Note: the PDK is modified. The flow below ran on ASAP7 with modified .lib files, in which the cells' delays, pin capacitances and power were randomly rescaled. The results are therefore not those of the original ASAP7. The other PDK files (.lef, .gds, wire RC) are unchanged.

--- src/rtl/pipeline_hazard_ctrl.sv ---
// rtl/pipeline_hazard_ctrl.sv - RAW/branch hazard controller for a 4-stage pipeline
// Optional operand forwarding is enabled by defining FORWARDING_EN.
module pipeline_hazard_ctrl #(
    parameter int REG_AW   = 5,
    parameter int STALL_CW = 16
) (
    input  logic                clk,
    input  logic                rst,
    input  logic                dof_valid,
    input  logic [REG_AW-1:0]   dof_da,
    input  logic [REG_AW-1:0]   dof_aa,
    input  logic [REG_AW-1:0]   dof_ba,
    input  logic                dof_rw,
    input  logic [1:0]          dof_md,
    input  logic                dof_ma,
    input  logic                dof_mb,
    input  logic                ex_br_taken,
    output logic                stall,
    output logic                ex_bubble,
    output logic                flush,
    output logic [1:0]          fwd_a_sel,
    output logic [1:0]          fwd_b_sel,
    output logic [STALL_CW-1:0] stall_cnt
);

    logic                r_ex_v;
    logic [REG_AW-1:0]   r_ex_da;
    logic                r_ex_rw;
    logic                r_ex_ld;
    logic                r_wb_v;
    logic [REG_AW-1:0]   r_wb_da;
    logic                r_wb_rw;
    logic [STALL_CW-1:0] r_stall_cnt;

    logic w_a_used;
    logic w_b_used;
    logic w_a_ex;
    logic w_a_wb;
    logic w_b_ex;
    logic w_b_wb;
    logic w_raw;
    logic w_flush;
    logic w_stall;
    logic w_bubble;

    // R0 is hardwired, so a zero source address never creates a dependency
    assign w_a_used = dof_valid & ~dof_ma & (dof_aa != '0);
    assign w_b_used = dof_valid & ~dof_mb & (dof_ba != '0);

    assign w_a_ex = r_ex_v & r_ex_rw & (r_ex_da == dof_aa);
    assign w_a_wb = r_wb_v & r_wb_rw & (r_wb_da == dof_aa);
    assign w_b_ex = r_ex_v & r_ex_rw & (r_ex_da == dof_ba);
    assign w_b_wb = r_wb_v & r_wb_rw & (r_wb_da == dof_ba);

`ifdef FORWARDING_EN
    // Only a load in EX cannot be bypassed; its data arrives from WB one cycle later
    assign w_raw = (w_a_used & w_a_ex & r_ex_ld) | (w_b_used & w_b_ex & r_ex_ld);

    always_comb begin
        fwd_a_sel = 2'b00;
        fwd_b_sel = 2'b00;
        if (w_a_used & w_a_ex & ~r_ex_ld)
            fwd_a_sel = 2'b01;
        else if (w_a_used & w_a_wb)
            fwd_a_sel = 2'b10;
        if (w_b_used & w_b_ex & ~r_ex_ld)
            fwd_b_sel = 2'b01;
        else if (w_b_used & w_b_wb)
            fwd_b_sel = 2'b10;
    end
`else
    logic w_unused_ld;
    assign w_unused_ld = r_ex_ld;
    assign w_raw = (w_a_used & (w_a_ex | w_a_wb)) | (w_b_used & (w_b_ex | w_b_wb));
    assign fwd_a_sel = 2'b00;
    assign fwd_b_sel = 2'b00;
`endif

    // A taken branch squashes DOF, so a stall on the squashed instruction is moot
    assign w_flush  = ex_br_taken & ~rst;
    assign w_stall  = w_raw & ~w_flush;
    assign w_bubble = w_flush | w_stall;

    assign flush     = w_flush;
    assign stall     = w_stall;
    assign ex_bubble = w_bubble;
    assign stall_cnt = r_stall_cnt;

    always_ff @(posedge clk or posedge rst) begin
        if (rst) begin
            r_ex_v      <= 1'b0;
            r_ex_da     <= '0;
            r_ex_rw     <= 1'b0;
            r_ex_ld     <= 1'b0;
            r_wb_v      <= 1'b0;
            r_wb_da     <= '0;
            r_wb_rw     <= 1'b0;
            r_stall_cnt <= '0;
        end else begin
            if (w_bubble) begin
                r_ex_v  <= 1'b0;
                r_ex_da <= '0;
                r_ex_rw <= 1'b0;
                r_ex_ld <= 1'b0;
            end else begin
                r_ex_v  <= dof_valid;
                r_ex_da <= dof_da;
                r_ex_rw <= dof_rw;
                r_ex_ld <= (dof_md == 2'b01);
            end
            r_wb_v  <= r_ex_v;
            r_wb_da <= r_ex_da;
            r_wb_rw <= r_ex_rw;
            if (w_stall && (r_stall_cnt != '1))
                r_stall_cnt <= r_stall_cnt + 1'b1;
        end
    end

endmodule

--- config.mk ---
export PLATFORM = asap7
export DESIGN_NAME = pipeline_hazard_ctrl
export DESIGN_NICKNAME = d
export VERILOG_FILES = /design/src/rtl/pipeline_hazard_ctrl.sv
export SDC_FILE = /design/constraint.sdc
export NUM_CORES = 1
export LEC_CHECK = 0
export BUFFER_PORTS_ARGS = -buffer_cell BUFx2_ASAP7_75t_R
export CAP_MARGIN = 10
export CORE_ASPECT_RATIO = 0.8
export CORE_UTILIZATION = 50
export CORNER = WC
export CTS_BUF_LIST = BUFx2_ASAP7_75t_R BUFx4_ASAP7_75t_R BUFx8_ASAP7_75t_R
export DETAILED_ROUTE_END_ITERATION = 8
export PLACE_DENSITY = 0.81
export SYNTH_ARGS = -nofsm -noshare
export SYNTH_HDL_FRONTEND = slang
export SYNTH_SLANG_ARGS = --single-unit
export TNS_END_PERCENT = 50
export WC_NLDM_LIB_FILES = /design/modified/asap7sc7p5t_AO_RVT_SS_nldm_211120.lib /design/modified/asap7sc7p5t_INVBUF_RVT_SS_nldm_220122.lib /design/modified/asap7sc7p5t_OA_RVT_SS_nldm_211120.lib /design/modified/asap7sc7p5t_SIMPLE_RVT_SS_nldm_211120.lib /design/modified/asap7sc7p5t_SEQ_RVT_SS_nldm_220123.lib
--- constraint.sdc ---
# times in ps, capacitances in fF
create_clock -name clk -period 1480 [get_ports clk]
set_input_delay 222 -clock clk [delete_from_list [all_inputs] [get_ports clk]]
set_output_delay 222 -clock clk [all_outputs]
set_load 2 [all_outputs]
--- asap7_excerpts/config.mk ---
# Some lines of asap7/config.mk
# The design's config.mk overrides what is set with ?=.
export DONT_USE_CELLS          = *x1p*_ASAP7* *xp*_ASAP7*
export DONT_USE_CELLS          += SDF* ICG*
export MIN_ROUTING_LAYER       ?= M2
export MIN_CLK_ROUTING_LAYER   ?= M4
export MAX_ROUTING_LAYER       ?= M7
--- asap7_excerpts/tech.lef ---
# Some lines of asap7/lef/asap7_tech_1x_201209.lef
LAYER M1
  TYPE ROUTING ;
  DIRECTION VERTICAL ;
  PITCH 0.036 ;
  WIDTH 0.018 ;
END M1
LAYER M2
  TYPE ROUTING ;
  DIRECTION HORIZONTAL ;
  WIDTH 0.018 ;
  PITCH 0.045 0.036 ;
END M2
LAYER M3
  TYPE ROUTING ;
  DIRECTION VERTICAL ;
  PITCH 0.036 ;
  WIDTH 0.018 ;
END M3
LAYER M4
  TYPE ROUTING ;
  DIRECTION HORIZONTAL ;
  PITCH 0.048 ;
  WIDTH 0.024 ;
END M4
LAYER M5
  TYPE ROUTING ;
  DIRECTION VERTICAL ;
  PITCH 0.048 ;
  WIDTH 0.024 ;
END M5
LAYER M6
  TYPE ROUTING ;
  DIRECTION HORIZONTAL ;
  PITCH 0.064 ;
  WIDTH 0.032 ;
END M6
LAYER M7
  TYPE ROUTING ;
  DIRECTION VERTICAL ;
  PITCH 0.064 ;
  WIDTH 0.032 ;
  TYPE ROUTING ;
  DIRECTION VERTICAL ;
END M7
# Some lines of asap7/lef/asap7sc7p5t_28_R_1x_220121a.lef
SITE asap7sc7p5t
  CLASS CORE ;
  SIZE 0.054 BY 0.270 ;
END asap7sc7p5t
--- asap7_excerpts/setRC.tcl ---
# Some lines of asap7/setRC.tcl
# Resistance in kohm and capacitance in fF, per um of wire. Final timing uses extracted values instead.
set_layer_rc -layer M2 -resistance 4.62311E-02 -capacitance 1.84542E-01
set_layer_rc -layer M3 -resistance 3.63251E-02 -capacitance 1.53955E-01
set_layer_rc -layer M4 -resistance 2.03083E-02 -capacitance 1.89434E-01
set_layer_rc -layer M5 -resistance 1.93005E-02 -capacitance 1.71593E-01
set_layer_rc -layer M6 -resistance 1.18619E-02 -capacitance 1.76146E-01
set_layer_rc -layer M7 -resistance 1.25311E-02 -capacitance 1.47030E-01
set_wire_rc -signal -resistance 3.23151E-02 -capacitance 1.73323E-01
set_wire_rc -clock -resistance 5.13971E-02 -capacitance 1.44549E-01
--- asap7_excerpts/modified/cells.lib ---
/* modified .lib: these are not the original PDK's values */
/* An excerpt, not the whole library; the values are the modified ones that the flow read. Cells:
   for some kinds of gate, the type with the most instances after synthesis of run 1. It also covers
   part of the worst setup path after layout of run 1. Some of that path's arcs have their delay
   table, with only the index points near the path's slews and loads. Where several tables fit an
   arc's edges, the slowest sets its delay; tables that set no delay on this path are left out.
   Further tables are examples, with their first few index points only. Units and nominal
   conditions, the same in each file, are given once. Everything else is left out. */
/* /design/modified/asap7sc7p5t_AO_RVT_SS_nldm_211120.lib (modified) */
library (asap7sc7p5t_AO_RVT_SS_nldm_211120) {
  delay_model : table_lookup;
  capacitive_load_unit (1,ff);
  leakage_power_unit : "1pW";
  time_unit : "1ps";
  voltage_unit : "1V";
  nom_voltage : 0.63;
  lu_table_template (delay_template_7x7_x1) {
    variable_1 : input_net_transition;
    variable_2 : total_output_net_capacitance;
  }
  cell (AO21x1_ASAP7_75t_R) {
    area : 0.08748;
    leakage_power () {
      value : 2154.02;
    }
    pin (Y) {
      direction : output;
      function : "(A1 * A2) + (B)";
      timing () {
        related_pin : "A1";
        timing_sense : positive_unate;
        timing_type : combinational;
        cell_fall (delay_template_7x7_x1) {
          index_1 ("20, 40, 80");
          index_2 ("0.72, 1.44");
          values ( \
            "45.155, 51.2928", \
            "53.1187, 59.295", \
            "64.9116, 71.3673" \
          );
        }
      }
      timing () {
        related_pin : "A2";
        timing_sense : positive_unate;
        timing_type : combinational;
        cell_fall (delay_template_7x7_x1) {
          index_1 ("20, 40");
          index_2 ("0.72, 1.44, 2.88");
          values ( \
            "43.4929, 49.5775, 60.0925", \
            "51.1414, 57.1454, 67.6878" \
          );
        }
      }
    }
    pin (A1) {
      direction : input;
      capacitance : 0.555666;
      rise_capacitance : 0.555666;
      fall_capacitance : 0.547625;
    }
    pin (A2) {
      direction : input;
      capacitance : 0.570512;
      rise_capacitance : 0.570255;
      fall_capacitance : 0.570512;
    }
    pin (B) {
      direction : input;
      capacitance : 0.571472;
      rise_capacitance : 0.567368;
      fall_capacitance : 0.571472;
    }
  }
}
/* /design/modified/asap7sc7p5t_INVBUF_RVT_SS_nldm_220122.lib (modified) */
library (asap7sc7p5t_INVBUF_RVT_SS_nldm_211120) {
  lu_table_template (delay_template_7x7_x1) {
    variable_1 : input_net_transition;
    variable_2 : total_output_net_capacitance;
  }
  power_lut_template (power_template_7x7_x1) {
    variable_1 : input_transition_time;
    variable_2 : total_output_net_capacitance;
  }
  cell (BUFx2_ASAP7_75t_R) {
    area : 0.0729;
    leakage_power () {
      value : 3451.2;
    }
    pin (Y) {
      direction : output;
      function : "A";
      timing () {
        related_pin : "A";
        timing_sense : positive_unate;
        timing_type : combinational;
        cell_rise (delay_template_7x7_x1) {
          index_1 ("20, 40, 80");
          index_2 ("1.44, 2.88");
          values ( \
            "36.4743, 42.9079", \
            "44.7764, 51.235", \
            "57.2101, 63.8505" \
          );
        }
      }
    }
    pin (A) {
      direction : input;
      capacitance : 0.724295;
      rise_capacitance : 0.724295;
      fall_capacitance : 0.724116;
    }
  }
  cell (INVx1_ASAP7_75t_R) {
    area : 0.04374;
    leakage_power () {
      value : 1053.67;
    }
    pin (Y) {
      direction : output;
      function : "!A";
      timing () {
        related_pin : "A";
        timing_sense : negative_unate;
        timing_type : combinational;
        cell_rise (delay_template_7x7_x1) {
          index_1 ("80, 160");
          index_2 ("0.72, 1.44");
          values ( \
            "33.947, 45.7219", \
            "44.463, 60.7835" \
          );
        }
      }
      internal_power () {
        related_pin : "A";
        rise_power (power_template_7x7_x1) {
          index_1 ("5, 10, 20");
          index_2 ("0.72, 1.44, 2.88");
          values ( \
            "0.169705, 0.172325, 0.174187", \
            "0.164854, 0.168588, 0.170783", \
            "0.159295, 0.161877, 0.164628" \
          );
        }
      }
    }
    pin (A) {
      direction : input;
      capacitance : 0.578766;
      rise_capacitance : 0.578766;
      fall_capacitance : 0.578112;
    }
  }
}
/* /design/modified/asap7sc7p5t_OA_RVT_SS_nldm_211120.lib (modified) */
library (asap7sc7p5t_OA_RVT_SS_nldm_211120) {
  lu_table_template (delay_template_7x7_x1) {
    variable_1 : input_net_transition;
    variable_2 : total_output_net_capacitance;
  }
  cell (OAI21x1_ASAP7_75t_R) {
    area : 0.11664;
    leakage_power () {
      value : 3245.66;
    }
    pin (Y) {
      direction : output;
      function : "(!A1 * !A2) + (!B)";
      timing () {
        related_pin : "A1";
        timing_sense : negative_unate;
        timing_type : combinational;
        cell_rise (delay_template_7x7_x1) {
          index_1 ("5, 10, 20");
          index_2 ("0.72, 1.44, 2.88");
          values ( \
            "26.2951, 34.4316, 50.455", \
            "28.7498, 36.8478, 52.9863", \
            "34.0142, 42.1325, 58.3006" \
          );
        }
      }
    }
    pin (A1) {
      direction : input;
      capacitance : 1.30586;
      rise_capacitance : 1.30586;
      fall_capacitance : 1.29347;
    }
    pin (A2) {
      direction : input;
      capacitance : 1.11045;
      rise_capacitance : 1.11045;
      fall_capacitance : 1.10807;
    }
    pin (B) {
      direction : input;
      capacitance : 1.4828;
      rise_capacitance : 1.48163;
      fall_capacitance : 1.4828;
    }
  }
}
/* /design/modified/asap7sc7p5t_SIMPLE_RVT_SS_nldm_211120.lib (modified) */
library (asap7sc7p5t_SIMPLE_RVT_SS_nldm_211120) {
  lu_table_template (delay_template_7x7_x1) {
    variable_1 : input_net_transition;
    variable_2 : total_output_net_capacitance;
  }
  power_lut_template (power_template_7x7_x1) {
    variable_1 : input_transition_time;
    variable_2 : total_output_net_capacitance;
  }
  cell (AND2x2_ASAP7_75t_R) {
    area : 0.08748;
    leakage_power () {
      value : 4404;
    }
    pin (Y) {
      direction : output;
      function : "(A * B)";
      timing () {
        related_pin : "A";
        timing_sense : positive_unate;
        timing_type : combinational;
        cell_rise (delay_template_7x7_x1) {
          index_1 ("5, 10, 20");
          index_2 ("1.44, 2.88, 5.76");
          values ( \
            "43.914, 52.7192, 68.2279", \
            "46.1269, 54.9278, 70.4473", \
            "50.1923, 58.9657, 74.4804" \
          );
        }
      }
    }
    pin (A) {
      direction : input;
      capacitance : 0.635444;
      rise_capacitance : 0.635444;
      fall_capacitance : 0.620759;
    }
    pin (B) {
      direction : input;
      capacitance : 0.696351;
      rise_capacitance : 0.695641;
      fall_capacitance : 0.696351;
    }
  }
  cell (NAND2x1_ASAP7_75t_R) {
    area : 0.08748;
    leakage_power () {
      value : 1723.63;
    }
    pin (Y) {
      direction : output;
      function : "(!A) + (!B)";
      timing () {
        related_pin : "A";
        timing_sense : negative_unate;
        timing_type : combinational;
        cell_rise (delay_template_7x7_x1) {
          index_1 ("5, 10, 20");
          index_2 ("0.72, 1.44");
          values ( \
            "27.4751, 36.1871", \
            "30.493, 39.2798", \
            "36.9864, 45.7199" \
          );
        }
      }
    }
    pin (A) {
      direction : input;
      capacitance : 0.924899;
      rise_capacitance : 0.924899;
      fall_capacitance : 0.89242;
    }
    pin (B) {
      direction : input;
      capacitance : 0.924444;
      rise_capacitance : 0.924352;
      fall_capacitance : 0.924444;
    }
  }
  cell (NOR2x1_ASAP7_75t_R) {
    area : 0.08748;
    leakage_power () {
      value : 2542.76;
    }
    pin (Y) {
      direction : output;
      function : "(!A * !B)";
      timing () {
        related_pin : "A";
        timing_sense : negative_unate;
        timing_type : combinational;
        cell_rise (delay_template_7x7_x1) {
          index_1 ("5, 10");
          index_2 ("0.72, 1.44, 2.88");
          values ( \
            "14.5025, 19.3386, 28.9052", \
            "16.1999, 21.0719, 30.6778" \
          );
        }
      }
    }
    pin (A) {
      direction : input;
      capacitance : 1.03423;
      rise_capacitance : 1.0044;
      fall_capacitance : 1.03423;
    }
    pin (B) {
      direction : input;
      capacitance : 1.05122;
      rise_capacitance : 1.05122;
      fall_capacitance : 1.04932;
    }
  }
  cell (OR3x1_ASAP7_75t_R) {
    area : 0.08748;
    leakage_power () {
      value : 2066.99;
    }
    pin (Y) {
      direction : output;
      function : "(A) + (B) + (C)";
    }
    pin (A) {
      direction : input;
      capacitance : 0.757867;
      rise_capacitance : 0.757867;
      fall_capacitance : 0.756846;
    }
    pin (B) {
      direction : input;
      capacitance : 0.705046;
      rise_capacitance : 0.695946;
      fall_capacitance : 0.705046;
    }
    pin (C) {
      direction : input;
      capacitance : 0.705765;
      rise_capacitance : 0.693436;
      fall_capacitance : 0.705765;
    }
  }
  cell (OR4x1_ASAP7_75t_R) {
    area : 0.10206;
    pin (Y) {
      direction : output;
      function : "(A) + (B) + (C) + (D)";
      timing () {
        related_pin : "C";
        timing_sense : positive_unate;
        timing_type : combinational;
        cell_fall (delay_template_7x7_x1) {
          index_1 ("20, 40, 80");
          index_2 ("0.72, 1.44");
          values ( \
            "89.8119, 99.4616", \
            "95.1014, 104.743", \
            "104.903, 114.704" \
          );
        }
      }
    }
    pin (A) {
      direction : input;
      capacitance : 0.764503;
      rise_capacitance : 0.764503;
      fall_capacitance : 0.760615;
    }
    pin (B) {
      direction : input;
      capacitance : 0.703634;
      rise_capacitance : 0.694804;
      fall_capacitance : 0.703634;
    }
    pin (C) {
      direction : input;
      capacitance : 0.698077;
      rise_capacitance : 0.687167;
      fall_capacitance : 0.698077;
    }
    pin (D) {
      direction : input;
      capacitance : 0.724425;
      rise_capacitance : 0.711102;
      fall_capacitance : 0.724425;
    }
  }
  cell (TIEHIx1_ASAP7_75t_R) {
    area : 0.04374;
    leakage_power () {
      value : 1.34294;
    }
    pin (H) {
      direction : output;
      function : "1";
    }
  }
  cell (XNOR2x2_ASAP7_75t_R) {
    area : 0.16038;
    leakage_power () {
      value : 3739.15;
    }
    pin (Y) {
      direction : output;
      function : "(A * B) + (!A * !B)";
      timing () {
        related_pin : "A";
        timing_sense : negative_unate;
        timing_type : combinational;
        when : "!B";
        cell_fall (delay_template_7x7_x1) {
          index_1 ("80, 160, 320");
          index_2 ("1.44, 2.88");
          values ( \
            "110.659, 119.384", \
            "130.823, 139.468", \
            "160.513, 169.162" \
          );
        }
      }
      internal_power () {
        related_pin : "B";
        when : "!A";
        rise_power (power_template_7x7_x1) {
          index_1 ("5, 10, 20");
          index_2 ("1.44, 2.88, 5.76");
          values ( \
            "0.698357, 0.708321, 0.717966", \
            "0.691967, 0.701721, 0.711403", \
            "0.685663, 0.695474, 0.705204" \
          );
        }
      }
    }
    pin (A) {
      direction : input;
      capacitance : 1.17285;
      rise_capacitance : 1.17179;
      fall_capacitance : 1.17285;
    }
    pin (B) {
      direction : input;
      capacitance : 1.11643;
      rise_capacitance : 1.11643;
      fall_capacitance : 1.00574;
    }
  }
}
/* /design/modified/asap7sc7p5t_SEQ_RVT_SS_nldm_220123.lib (modified) */
library (asap7sc7p5t_SEQ_RVT_SS_nldm_220123) {
  lu_table_template (delay_template_7x7) {
    variable_1 : input_net_transition;
    variable_2 : total_output_net_capacitance;
  }
  power_lut_template (passive_power_template_7x1) {
    variable_1 : input_transition_time;
  }
  cell (DFFASRHQNx1_ASAP7_75t_R) {
    area : 0.37908;
    leakage_power () {
      value : 4284.7;
    }
    pin (QN) {
      direction : output;
      function : "IQN";
      timing () {
        related_pin : "CLK";
        timing_sense : non_unate;
        timing_type : rising_edge;
        cell_rise (delay_template_7x7) {
          index_1 ("20, 40, 80");
          index_2 ("2.88, 5.76");
          values ( \
            "183.663, 223.605", \
            "196.048, 236.004", \
            "215.563, 255.519" \
          );
        }
      }
    }
    pin (CLK) {
      direction : input;
      capacitance : 0.48606;
      rise_capacitance : 0.48606;
      fall_capacitance : 0.485404;
      internal_power () {
        when : "(!D * !RESETN * !SETN * !QN)";
        rise_power (passive_power_template_7x1) {
          index_1 ("5, 10, 20");
          values ( \
            "0.265335, 0.26337, 0.260258" \
          );
        }
      }
    }
    pin (D) {
      direction : input;
      capacitance : 0.591148;
      rise_capacitance : 0.591148;
      fall_capacitance : 0.584296;
    }
    pin (RESETN) {
      direction : input;
      capacitance : 0.788508;
      rise_capacitance : 0.788508;
      fall_capacitance : 0.785194;
    }
    pin (SETN) {
      direction : input;
      capacitance : 1.14958;
      rise_capacitance : 1.14958;
      fall_capacitance : 1.14901;
    }
    ff (IQN,IQNN) {
      clear : "!SETN";
      clocked_on : "CLK";
      next_state : "!D";
      preset : "!RESETN";
    }
  }
}
(results with the modified .lib)
==> Word level (Yosys, flattened, before mapping) <==
Index checks and enable logic that the tools add are counted.
{ "word_totals": {"inputBits": 24, "elab_cells": 41, "register_bits": 30} }
{ "op_classes": {"n_bitwise": 22, "n_addsub": 1, "reduce_logical": 3, "n_mux": 3, "eq_ne": 5} }
{ "op_table": {"columns": ["cell", "count"], "rows": [
  ["equality test 5 bit", 4],
  ["adder 16 x 1 -> 16 bit (second input constant)", 1],
  ["!= test 16 bit (second input constant)", 1],
  ["AND 1 bit", 14],
  ["nonzero test 5 bit", 2],
  ["2-to-1 mux 5 bit", 1],
  ["inverter 1 bit", 4],
  ["OR 1 bit", 4],
  ["2-to-1 mux 1 bit", 2],
  ["logical AND 1 bit", 1]
]} }

==> Longest topological paths before layout <==
Gate-level depths: netlist of run 1.
{ "depth": {"depth_word": 8, "mapped_depth": 9} }

==> Worst setup path before layout of run 1 <==
Ideal clock, no wire load.
{ "synth_timing": {"kind": "input-to-output", "start": "input port rst", "end": "output port stall", "arrival_ps": 758.9, "path_buffers": 2, "required_ps": 1258.0, "path_slack_ps": 499.1, "stages": 6, "path_cell_list": "INVx1 AND2x2 AO21x1 BUFx4f BUFx3 INVx1"} }
{ "synth_between": {"elab_chain_len": 4} }
{ "synth_rtl": {"columns": ["element", "line_no", "text"], "rows": [
  ["start: declaration", "8", "input logic rst,"],
  ["inverter 1 bit", "80", "assign w_flush = ex_br_taken & ~rst;"],
  ["AND 1 bit", "80", null],
  ["named net flush", "20", "output logic flush,"],
  ["inverter 1 bit", "81", "assign w_stall = w_raw & ~w_flush;"],
  ["AND 1 bit", "81", null],
  ["end: declaration", "18", "output logic stall,"]
]} }
The timed path passes the listed nets, and every way through them passes these cells.

==> Worst setup path after layout of run 1 <==
{ "layout_timing": {"start": "register r_ex_da[2]", "end": "output port stall"} }
{ "layout_between": {"elab_chain_len": 6} }
{ "layout_rtl": {"columns": ["element", "line_no", "text"], "rows": [
  ["start: declaration", "27", "logic [REG_AW-1:0] r_ex_da;"],
  ["start signal: assignment", "107", "r_ex_da <= dof_da;"],
  ["equality test 5 bit (on tied branches)", "50, 52", null],
  ["AND 1 bit (on tied branches)", "50, 52", null],
  ["OR 1 bit", "74", "assign w_raw = (w_a_used & (w_a_ex | w_a_wb)) | (w_b_used & (w_b_ex | w_b_wb));"],
  ["AND 1 bit", "74", null],
  ["OR 1 bit *", "74", null],
  ["AND 1 bit *", "81", null]
]} }
Every way passes the cells marked *; elsewhere a longest branch is shown, timed or not.

==> Cells and area after synthesis of run 1, for the excerpt's cell types <==
{ "synth_cells_by_type": {"columns": ["cell_type", "count", "area_um2"], "rows": [
  ["DFFASRHQNx1", 30, 11.372],
  ["INVx1", 29, 1.268],
  ["XNOR2x2", 18, 2.887],
  ["OR3x1", 12, 1.050],
  ["AND2x2", 10, 0.875],
  ["OR4x1", 7, 0.714],
  ["AO21x1", 4, 0.350],
  ["BUFx2", 4, 0.292],
  ["OAI21x1", 3, 0.350],
  ["NOR2x1", 3, 0.262],
  ["NAND2x1", 1, 0.087],
  ["TIEHIx1", 1, 0.044],
  ["types not in the excerpt (14)", 34, 4.782],
  ["total", 156, 24.334]
]} }

==> Worst setup path after layout of run 1, arc by arc <==
Extracted parasitics: loads include the wires, and delays are computed at the effective capacitance, not at the whole load.
{ "layout_launch": {"kind": "reg-to-output", "launch_clk_at_ps": 106.4} }
{ "layout_arcs": {"columns": ["cell_type", "pins", "edges", "input_wire_delay_ps", "in_slew_ps", "load_cap_fF", "arc_delay_ps", "t_out_ps"], "rows": [
  ["DFFASRHQNx1", "CLK->QN", "rise->rise", 0.0, 66.0, 3.61, 218.7, 325.2],
  ["XNOR2x2", "A->Y", "rise->fall", 0.3, 131.6, 0.81, 119.8, 445.3],
  ["OR4x1", "D->Y", "fall->fall", 0.1, 28.4, 0.94, 96.3, 541.7],
  ["OR4x1", "C->Y", "fall->fall", 0.1, 37.3, 0.63, 93.1, 634.9],
  ["AO21x1", "A1->Y", "fall->fall", 0.0, 34.7, 1.40, 56.8, 691.7],
  ["AO21x1", "A2->Y", "fall->fall", 0.1, 29.3, 0.85, 48.1, 739.9],
  ["BUFx2", "A->Y", "fall->fall", 0.1, 22.0, 15.66, 85.0, 824.9],
  ["INVx1", "A->Y", "fall->rise", 2.7, 110.2, 0.76, 38.7, 866.3],
  ["BUFx2", "A->Y", "rise->rise", 0.1, 47.9, 2.13, 50.2, 916.6]
]} }
{ "layout_capture": {"arrival_ps": 916.8, "required_ps": 1258.0, "path_slack_ps": 341.2} }

(results with the modified .lib)
==> flow_summary.ini, run 1 <==
[critical_path]
cpMaxStageDelayCell = DFFASRHQNx1
cp_max_fo = 17
cp.required_ps = 1258
crit_arrival_ps = 917
start_kind = flip-flop
critical_path_class = flip-flop to output port
cpLargestDelayFamily = flip-flops
crit_buf_inv = 3
critPathCaptureType = output port
max_stage_delay_ps = 219
crit_chain = XNOR2x2, OR4x1, OR4x1, AO21x1, AO21x1, BUFx2, INVx1, BUFx2

[logic_synthesis]
netlist_area_um2 = 24.3
yosysSeqAreaShare = 0.467
synth_area_leaders = DFFASRHQNx1 (47%), XNOR2x2 (12%), XNOR2x1 (8.6%)
yosys-top-cells-count = DFFASRHQNx1 (30), INVx1 (29), XNOR2x2 (18)
yosysMostFrequentCell = DFFASRHQNx1
synthFlopType = DFFASRHQNx1
avgSynthCellArea_um2 = 0.156
yosysWarnings = 1
yosys.area.top_type = DFFASRHQNx1
ys_types = 26
ys_ff_latch = 30
async_reset_ff_frac = 1.00
yosys.area.top_type_share = 0.467
syn-instance-count = 156

[routing]
wl_per_cell_um = 1.40
drt_iter0_markers = 26
viasPerCell = 5.65
vias = 1553
wl_m3_um = 168
wl_m4_um = 39
drc = 0
top_layer = M5
drtAntennaViolNets = 0
wl_um = 384
wl_m2_um = 148
drtPass1Iterations = 3

[cts]
clock-sinks = 30
clock_path_buffers = 2
cts_htree_levels = 2
clk_latency_ps = 108
cts-root-buf = BUFx2
cts_inserted_buffers = 5
cts_setup_buffers = 0
cts-resized-gates = 0
path_clk_slew_ps = 66
ctsHoldBuffers = 0
cts_tree = built

[sta]
rsz0062_at_grt = no
setup_viol = 0
fin_crit_sh = 0.769
finalSetupTns_ps = 0
finalClockSkew_ps = 13.6
hold_viol_final = 0
tightest_slew_ps = 215
fmax_mhz = 878
min_period_ps = 1139
slew_headroom = 0.329
finalMaxSlewViolations = 0

[power]
p_per_area_nw_per_um2 = 1480
p_sw_uw = 13.1
p_int_uw = 31.0
total_leakage_power_uw = 0.427
clockPowerShare = 0.312
p_seq_frac = 0.437
combPwrFrac = 0.251
vdd_ir_drop_max_mv = 0.603
switching_share = 0.295

[layout]
area_growth_pct = 23.6
finalNetCount = 254
register_area_um2 = 11.4
diodes = 0
drive_gt1_frac = 0.403
fill_cells = 248
multiInputGateArea_um2 = 11.0
utilization = 0.656

[grt]
overflow = 0
grt_max_degree = 26
grt_pass1_vias = 1517
grt_pass1_wl_um = 656
grt.total_usage = 0.0652

[outcome]
outcome = finished, final reports clean

[die]
design.core.area_um2 = 45.9
dieWidth_um = 9.80
rows = 22
die_h_um = 8.24
fp.dieArea_um2 = 80.7
start_util = 0.531
io_pins = 47

[placement]
hpwlAfterDp_um = 321
io_buffers = 40
place.gp.congestion = 0.496

[worst_hold_path]
min_path_type = input port to async pin

[job]
maxCapViolCount = 0
## cells by family (layout without fill, tap and decap cells)
group | count (synthesis) | in the layout | synth area share
XOR/XNOR | 31 | 31 | 0.212
AO/OA/AOI/OAI | 8 | 8 | 0.0330
flip-flops | 30 | 30 | 0.467
buffers and inverters | 36 | 79 | 0.0785
other | 2 | 34 | 0.00359
AND/OR/NAND/NOR | 49 | 49 | 0.206
## sequential cells by signal, summed over array words and instances (netlist names)
signal     cells
r_ex_da        5
r_ex_v         1
stall_cnt     16
r_ex_rw        1
r_wb_rw        1
r_wb_v         1
r_wb_da        5
## per-layer routing
| layer | vias to the layer above | track usage |
|---|---|---|
| M1 | 590 | - |
| M2 | 834 | 0.144 |
| M3 | 97 | 0.114 |
| M4 | 32 | 0.0273 |
| M5 | 0 | 0.0402 |
| M6 | 0 | 0 |
| M7 | - | 0 |
## metrics by stage
step	area (um2)	power [uW]	std cells	worst slack [ps]	hold WS (ps)
floorplan	25.7	28.4	188	499	146
global placement	29.5	31.2	267	427	153
detailed placement	29.5	31.2	267	419	153
CTS	30.1	44.8	275	340	78.7
global route	30.1	46.1	275	312	71.1
finish	30.1	44.6	275	341	81.8
## cell type report
class                   count  area share
clock inverters             3     0.00873
tie cells                  34      0.0494
flip-flops and latches     30       0.378
well taps                  44      0.0427
repair buffers             42       0.102
inverters                  29      0.0427
clock buffers               5      0.0121
multi-input cells          88       0.365
## layout by cell type, fill, tap and decap left out
| cell | synthesis | routed |
|---|---|---|
| BUFx2 | 4 | 47 |
| DFFASRHQNx1 | 30 | 30 |
| TIEHIx1 | 1 | 30 |
| INVx1 | 29 | 28 |
| XNOR2x2 | 18 | 18 |
| OR3x1 | 12 | 12 |
| XNOR2x1 | 12 | 12 |
| AND2x2 | 10 | 10 |
| OR4x1 | 7 | 7 |
| OR4x2 | 6 | 6 |
| AO21x1 | 4 | 4 |
| TIELOx1 | 1 | 4 |
| OR5x1 | 3 | 3 |
| NOR2x1 | 3 | 3 |
| OAI21x1 | 3 | 3 |
| INVx4 | 0 | 3 |
| OR5x2 | 2 | 2 |
| OR3x2 | 2 | 2 |
| XOR2x2 | 1 | 1 |
| INVx2 | 0 | 1 |
| NOR3x2 | 1 | 1 |
| NAND2x1 | 1 | 1 |
| OA21x2 | 1 | 1 |
| OR3x4 | 1 | 1 |
| AND3x1 | 1 | 1 |
## power by group through the flow
stage / Sequential, uW / Combinational (uW) / Clock (uW)
2_1_floorplan: 19.9 / 8.49 / 0
4_1_cts: 19.5 / 11.2 / 14.1
6_report: 19.5 / 11.2 / 13.9
3_3_place_gp: 20.0 / 11.1 / 0
3_5_place_dp: 20.0 / 11.2 / 0
5_1_grt: 19.6 / 11.6 / 14.9
## final timing paths
path	startpoint	end	slack, ps	depth (start not counted)
max in group asynchronous	rst	stall_cnt[6]$_DFFE_PP0P_	1212	3
setup reg to reg	stall_cnt[2]$_DFFE_PP0P_	stall_cnt[4]$_DFFE_PP0P_	412	7
hold reg to reg	r_ex_rw$_DFF_PP0_	r_wb_rw$_DFF_PP0_	149	1
hold / removal	rst	stall_cnt[11]$_DFFE_PP0P_	82	2
min in group clk	dof_da[2]	r_ex_da[2]$_DFF_PP0_	128	2
setup / recovery	r_ex_da[2]$_DFF_PP0_	stall	341	8
Power figures use the tool's default switching activity.
==> inputs of run 2 (changes only) <==
clock period = 1194 ps   (was 1480 ps; I/O delays follow)
(results with the modified .lib)
==> run 2 against run 1 <==
  * Cell count stayed put
  * Critical path depth is the same
  * Die area did not move
  * Sequential share of layout area hardly changed
  * Global-route usage rose by 0.16 points
==> flow_summary.ini, run 2 (synthesis gave the netlist of run 1 again) <==
[outcome]
outcome = finished, final reports clean

[power]
total_leakage_power_uw = 0.427
vdd_ir_drop_max_mv = 0.763
p_per_area_nw_per_um2 = 1820

[die]
io_pins = 47
dieWidth_um = 9.80
fp.dieArea_um2 = 80.7
die_h_um = 8.24
start_util = 0.531
rows = 22
design.core.area_um2 = 45.9

[cts]
cts_inserted_buffers = 5
path_clk_slew_ps = 65
clk_latency_ps = 104
clock-sinks = 30
cts_setup_buffers = 0
cts-root-buf = BUFx2
ctsHoldBuffers = 0
cts_tree = built
clock_path_buffers = 2
cts_htree_levels = 2

[routing]
drt_iter0_markers = 24
viasPerCell = 5.68
wl_per_cell_um = 1.44
drtAntennaViolNets = 0
drc = 0
vias = 1563
wl_um = 395
drtPass1Iterations = 2

[sta]
finalClockSkew_ps = 11.5
slew_headroom = 0.342
fmax_mhz = 902
hold_viol_final = 0
min_period_ps = 1109
setup_viol = 0
finalMaxSlewViolations = 0
finalSetupTns_ps = 0
tightest_slew_ps = 210
rsz0062_at_grt = no
fin_crit_sh = 0.929

[placement]
io_buffers = 40
place.gp.congestion = 0.501
hpwlAfterDp_um = 327
place_inst = 267

[worst_hold_path]
min_path_type = input port to async pin

[layout]
final_common_cell = BUFx2
largest_register_ffs = 16
diodes = 0
mostFrequentLayoutCells = BUFx2 (47), DFFASRHQNx1 (30), TIEHIx1 (30), INVx1 (28), XNOR2x2 (18)
drive_gt1_frac = 0.407
finalNetCount = 254
fill_cells = 252
area_growth_pct = 23.5
instances_no_fill = 275

[job]
maxCapViolCount = 0

[critical_path]
crit_chain = XNOR2x2, OR4x1, OR4x1, AO21x1, AO21x2, BUFx2, INVx1, BUFx2
max_stage_delay_ps = 215
cp-startpoint = r_ex_da[2]$_DFF_PP0_
start_kind = flip-flop
rr_startpoint = stall_cnt[2]$_DFFE_PP0P_
cpMaxStageDelayCell = DFFASRHQNx1
cp_max_fo = 13
critical_path_class = flip-flop to output port
crit_arrival_ps = 930
critPathCaptureType = output port
cp.required_ps = 1015

[grt]
grt.total_usage = 0.0668
grt_pass1_vias = 1549
grt_pass1_wl_um = 681
grt_max_degree = 25
overflow = 0
[run 2: cell types whose count changed in the layout (fill, tap and decap cells not counted)]
| cell | before | now |
|---|---|---|
| AO21x1 | 4 | 3 |
| AO21x2 | 0 | 1 |
| INVx3 | 0 | 2 |
| INVx4 | 3 | 1 |
[run 2: worst paths after layout]
| path | to | slack (ps) | depth (start not counted) |
|---|---|---|---|
| worst max-delay path | stall | 85 | 8 |
| worst min-delay path | stall_cnt[11]$_DFFE_PP0P_ | 38 | 2 |
| worst max register to register | stall_cnt[4]$_DFFE_PP0P_ | 126 | 7 |
| worst min register to register | r_wb_rw$_DFF_PP0_ | 143 | 1 |
| max in group asynchronous | stall_cnt[6]$_DFFE_PP0P_ | 961 | 3 |
| min in group clk | r_ex_da[2]$_DFF_PP0_ | 92 | 2 |
[run 2: critical path, delay by kind of cell (launching register included)]
family,cells,cell delay (ps)
flops,1,215
simple gates,2,190
compound gates,2,154
buf+inv,3,148
xor+xnor,1,119
[run 2: layout make-up]
type / count / area, um2 / share of cell area
Multi-Input combinational cell: 88 / 11.0 / 0.365
Tap cell: 44 / 1.28 / 0.0427
Clock buffer: 5 / 0.365 / 0.0121
Clock inverter: 3 / 0.233 / 0.00776
Tie cell: 34 / 1.49 / 0.0495
Inverter: 29 / 1.28 / 0.0427
Timing Repair Buffer: 42 / 3.06 / 0.102
Sequential cell: 30 / 11.4 / 0.378
[run 2: power breakdown]
part | leakage [uW] | internal, uW | total (uW) | switching (uW)
Clock | 0.0139 | 7.25 | 16.6 | 9.36
Combinational | 0.341 | 8.57 | 13.8 | 4.88
Sequential | 0.0716 | 22.4 | 24.2 | 1.69
[run 2: metal layers]
metal	wire length (um)	share of wire	vias to the layer above	GRT usage
M6	0	0	0	0
M4	46	0.12	28	0.0303
M3	179	0.45	102	0.122
M7	0	0	-	0
M1	-	-	589	-
M2	146	0.37	844	0.146
M5	23	0.058	0	0.0322
[run 2: stage by stage]
step                      utilization  instance area (um2)  hold WS [ps]  worst slack, ps  power [uW]
after floorplan                     -                 25.7           146              216        35.1
after global placement          0.642                 29.5           153              144        38.5
after detailed placement        0.642                 29.5           153              135        38.7
after CTS                       0.655                 30.0          37.2             36.2        54.8
after global routing            0.655                 30.1          32.3             45.6        56.3
final                           0.655                 30.1          38.4             85.1        54.6
[run 2: timing repair]
item | 4_1_cts | 5_1_grt
resized for setup | 0 | 1
hold endpoints to repair | 0 | 0
endpoints found under the setup margin | 0 | 1
==> inputs of run 3 (changes only) <==
BUFFER_PORTS_ARGS = -buffer_cell BUFx4_ASAP7_75t_R   (was -buffer_cell BUFx2_ASAP7_75t_R)
CTS_CLUSTER_SIZE = 24   (was unset)
(results with the modified .lib)
==> run 3 against run 2 <==
  * Design area is 3.6% higher
  * Utilization is 2.4 points higher
  * Largest power group unchanged
  * Maximum frequency is 1.1% higher
  * Cell count stayed put
==> flow_summary.ini, run 3 (synthesis gave the netlist of run 1 again) <==
[grt]
grt_pass1_vias = 1538
overflow = 0
top_usage_layer = M2
grt_use_m3 = 0.125
grt_use_m2 = 0.138
grtUsagem4 = 0.0358
grt_max_degree = 31
grt_pass1_wl_um = 668
grt.total_usage = 0.0664

[cts]
clock-sinks = 30
ctsHoldBuffers = 0
cts_setup_buffers = 0
clk_latency_ps = 103
path_clk_slew_ps = 54
clock_path_buffers = 2
cts_tree = built
cts-root-buf = BUFx2
cts_inserted_buffers = 5
cts_htree_levels = 2
cts-resized-gates = 0

[placement]
hpwlAfterDp_um = 319
place.gp.congestion = 0.521
dp_worst_setup_slack_ps = 134
io_buffers = 40

[routing]
drc = 0
wl_m2_um = 147
viasPerCell = 5.65
drtPass1Iterations = 2
drtAntennaViolNets = 0
wl_um = 390
drt_iter0_markers = 38
wl_m3_um = 180
wl_per_cell_um = 1.42
vias = 1553
wl_m4_um = 43

[layout]
drive_gt1_frac = 0.398
final_common_cell = BUFx4
mostFrequentLayoutCells = BUFx4 (40), DFFASRHQNx1 (30), TIEHIx1 (30), INVx1 (29), XNOR2x2 (18)
largest_register_ffs = 16
area_growth_pct = 28.0
diodes = 0
finalNetCount = 254

[sta]
rsz0062_at_grt = no
hold_viol_final = 0
finalSetupTns_ps = 0
fmax_mhz = 912
finalClockSkew_ps = 10.2
finalMaxSlewViolations = 0
fin_crit_sh = 0.919
worst_slack_ps = 97.0
setup_viol = 0
min_period_ps = 1097
slew_headroom = 0.189
tightest_slew_ps = 260

[die]
fp.dieArea_um2 = 80.7
start_util = 0.531
rows = 22
io_pins = 47
design.core.area_um2 = 45.9
dieWidth_um = 9.80
die_h_um = 8.24

[critical_path]
crit_arrival_ps = 918
cp_max_fo = 13
critical_path_class = flip-flop to output port
critPathCaptureType = output port
start_kind = flip-flop
cp.required_ps = 1015

[power]
vdd_ir_drop_max_mv = 0.774
p_per_area_nw_per_um2 = 1760
finalPower_uw = 54.9
total_leakage_power_uw = 0.504

[outcome]
outcome = finished, final reports clean

[worst_hold_path]
min_path_type = input port to flip-flop

[job]
maxCapViolCount = 0
-- run 3: cell types whose count changed in the layout (fill, tap and decap cells not counted) --
| cell | delta |
|---|---|
| INVx3 | -1 |
| BUFx4 | +40 |
| INVx1 | +1 |
| AO21x2 | -1 |
| INVx2 | +1 |
| BUFx2 | -40 |
| AO21x1 | +1 |
| INVx4 | -1 |
-- run 3: worst paths after layout --
path	slack, ps	cells past startpoint	start	end
setup / recovery	97	7	r_ex_da[2]$_DFF_PP0_	stall
hold / removal	112	2	dof_rw	r_ex_rw$_DFF_PP0_
setup reg to reg	128	7	stall_cnt[2]$_DFFE_PP0P_	stall_cnt[4]$_DFFE_PP0P_
hold reg to reg	139	1	r_ex_v$_DFF_PP0_	r_wb_v$_DFF_PP0_
max in group asynchronous	969	3	rst	stall_cnt[6]$_DFFE_PP0P_
min in group asynchronous	137	3	rst	stall_cnt[11]$_DFFE_PP0P_
-- run 3: metal layers --
metal,up-vias,part of all wire
M7,-,0
M6,0,0
M5,0,0.049
M4,28,0.11
M3,90,0.46
M2,844,0.38
M1,591,-
-- run 3: metrics by stage --
stage | instances | hold WS, ps | utilization | instance area [um2]
6_report | 275 | 112 | 0.679 | 31.2
5_1_grt | 275 | 103 | 0.679 | 31.2
4_1_cts | 275 | 110 | 0.679 | 31.2
3_5_place_dp | 267 | 152 | 0.668 | 30.6
3_3_place_gp | 267 | 151 | 0.668 | 30.6
2_1_floorplan | 188 | 146 | - | 25.7
-- run 3: final cells by class --
type | count | area, um2
repair buffers | 42 | 4.23
tie cells | 34 | 1.49
inverters | 29 | 1.28
fillers | 258 | 14.7
flip-flops and latches | 30 | 11.4
multi-input cells | 88 | 11.0
well taps | 44 | 1.28
clock buffers | 5 | 0.365
clock inverters | 3 | 0.175
-- run 3: power by group --
group	internal [uW]	leakage [uW]	switching (uW)
registers	22.4	0.0716	1.65
logic	10.2	0.421	4.86
clock network	6.57	0.0118	8.68
total	39.2	0.504	15.2
-- run 3: worst max-delay path, cell delays in order, from the launching register on --
cell	delay (ps)
DFFASRHQNx1	215
XNOR2x2	121
OR4x1	95
OR4x1	92
AO21x1	57
AO21x1	122
INVx1	48
BUFx4	64
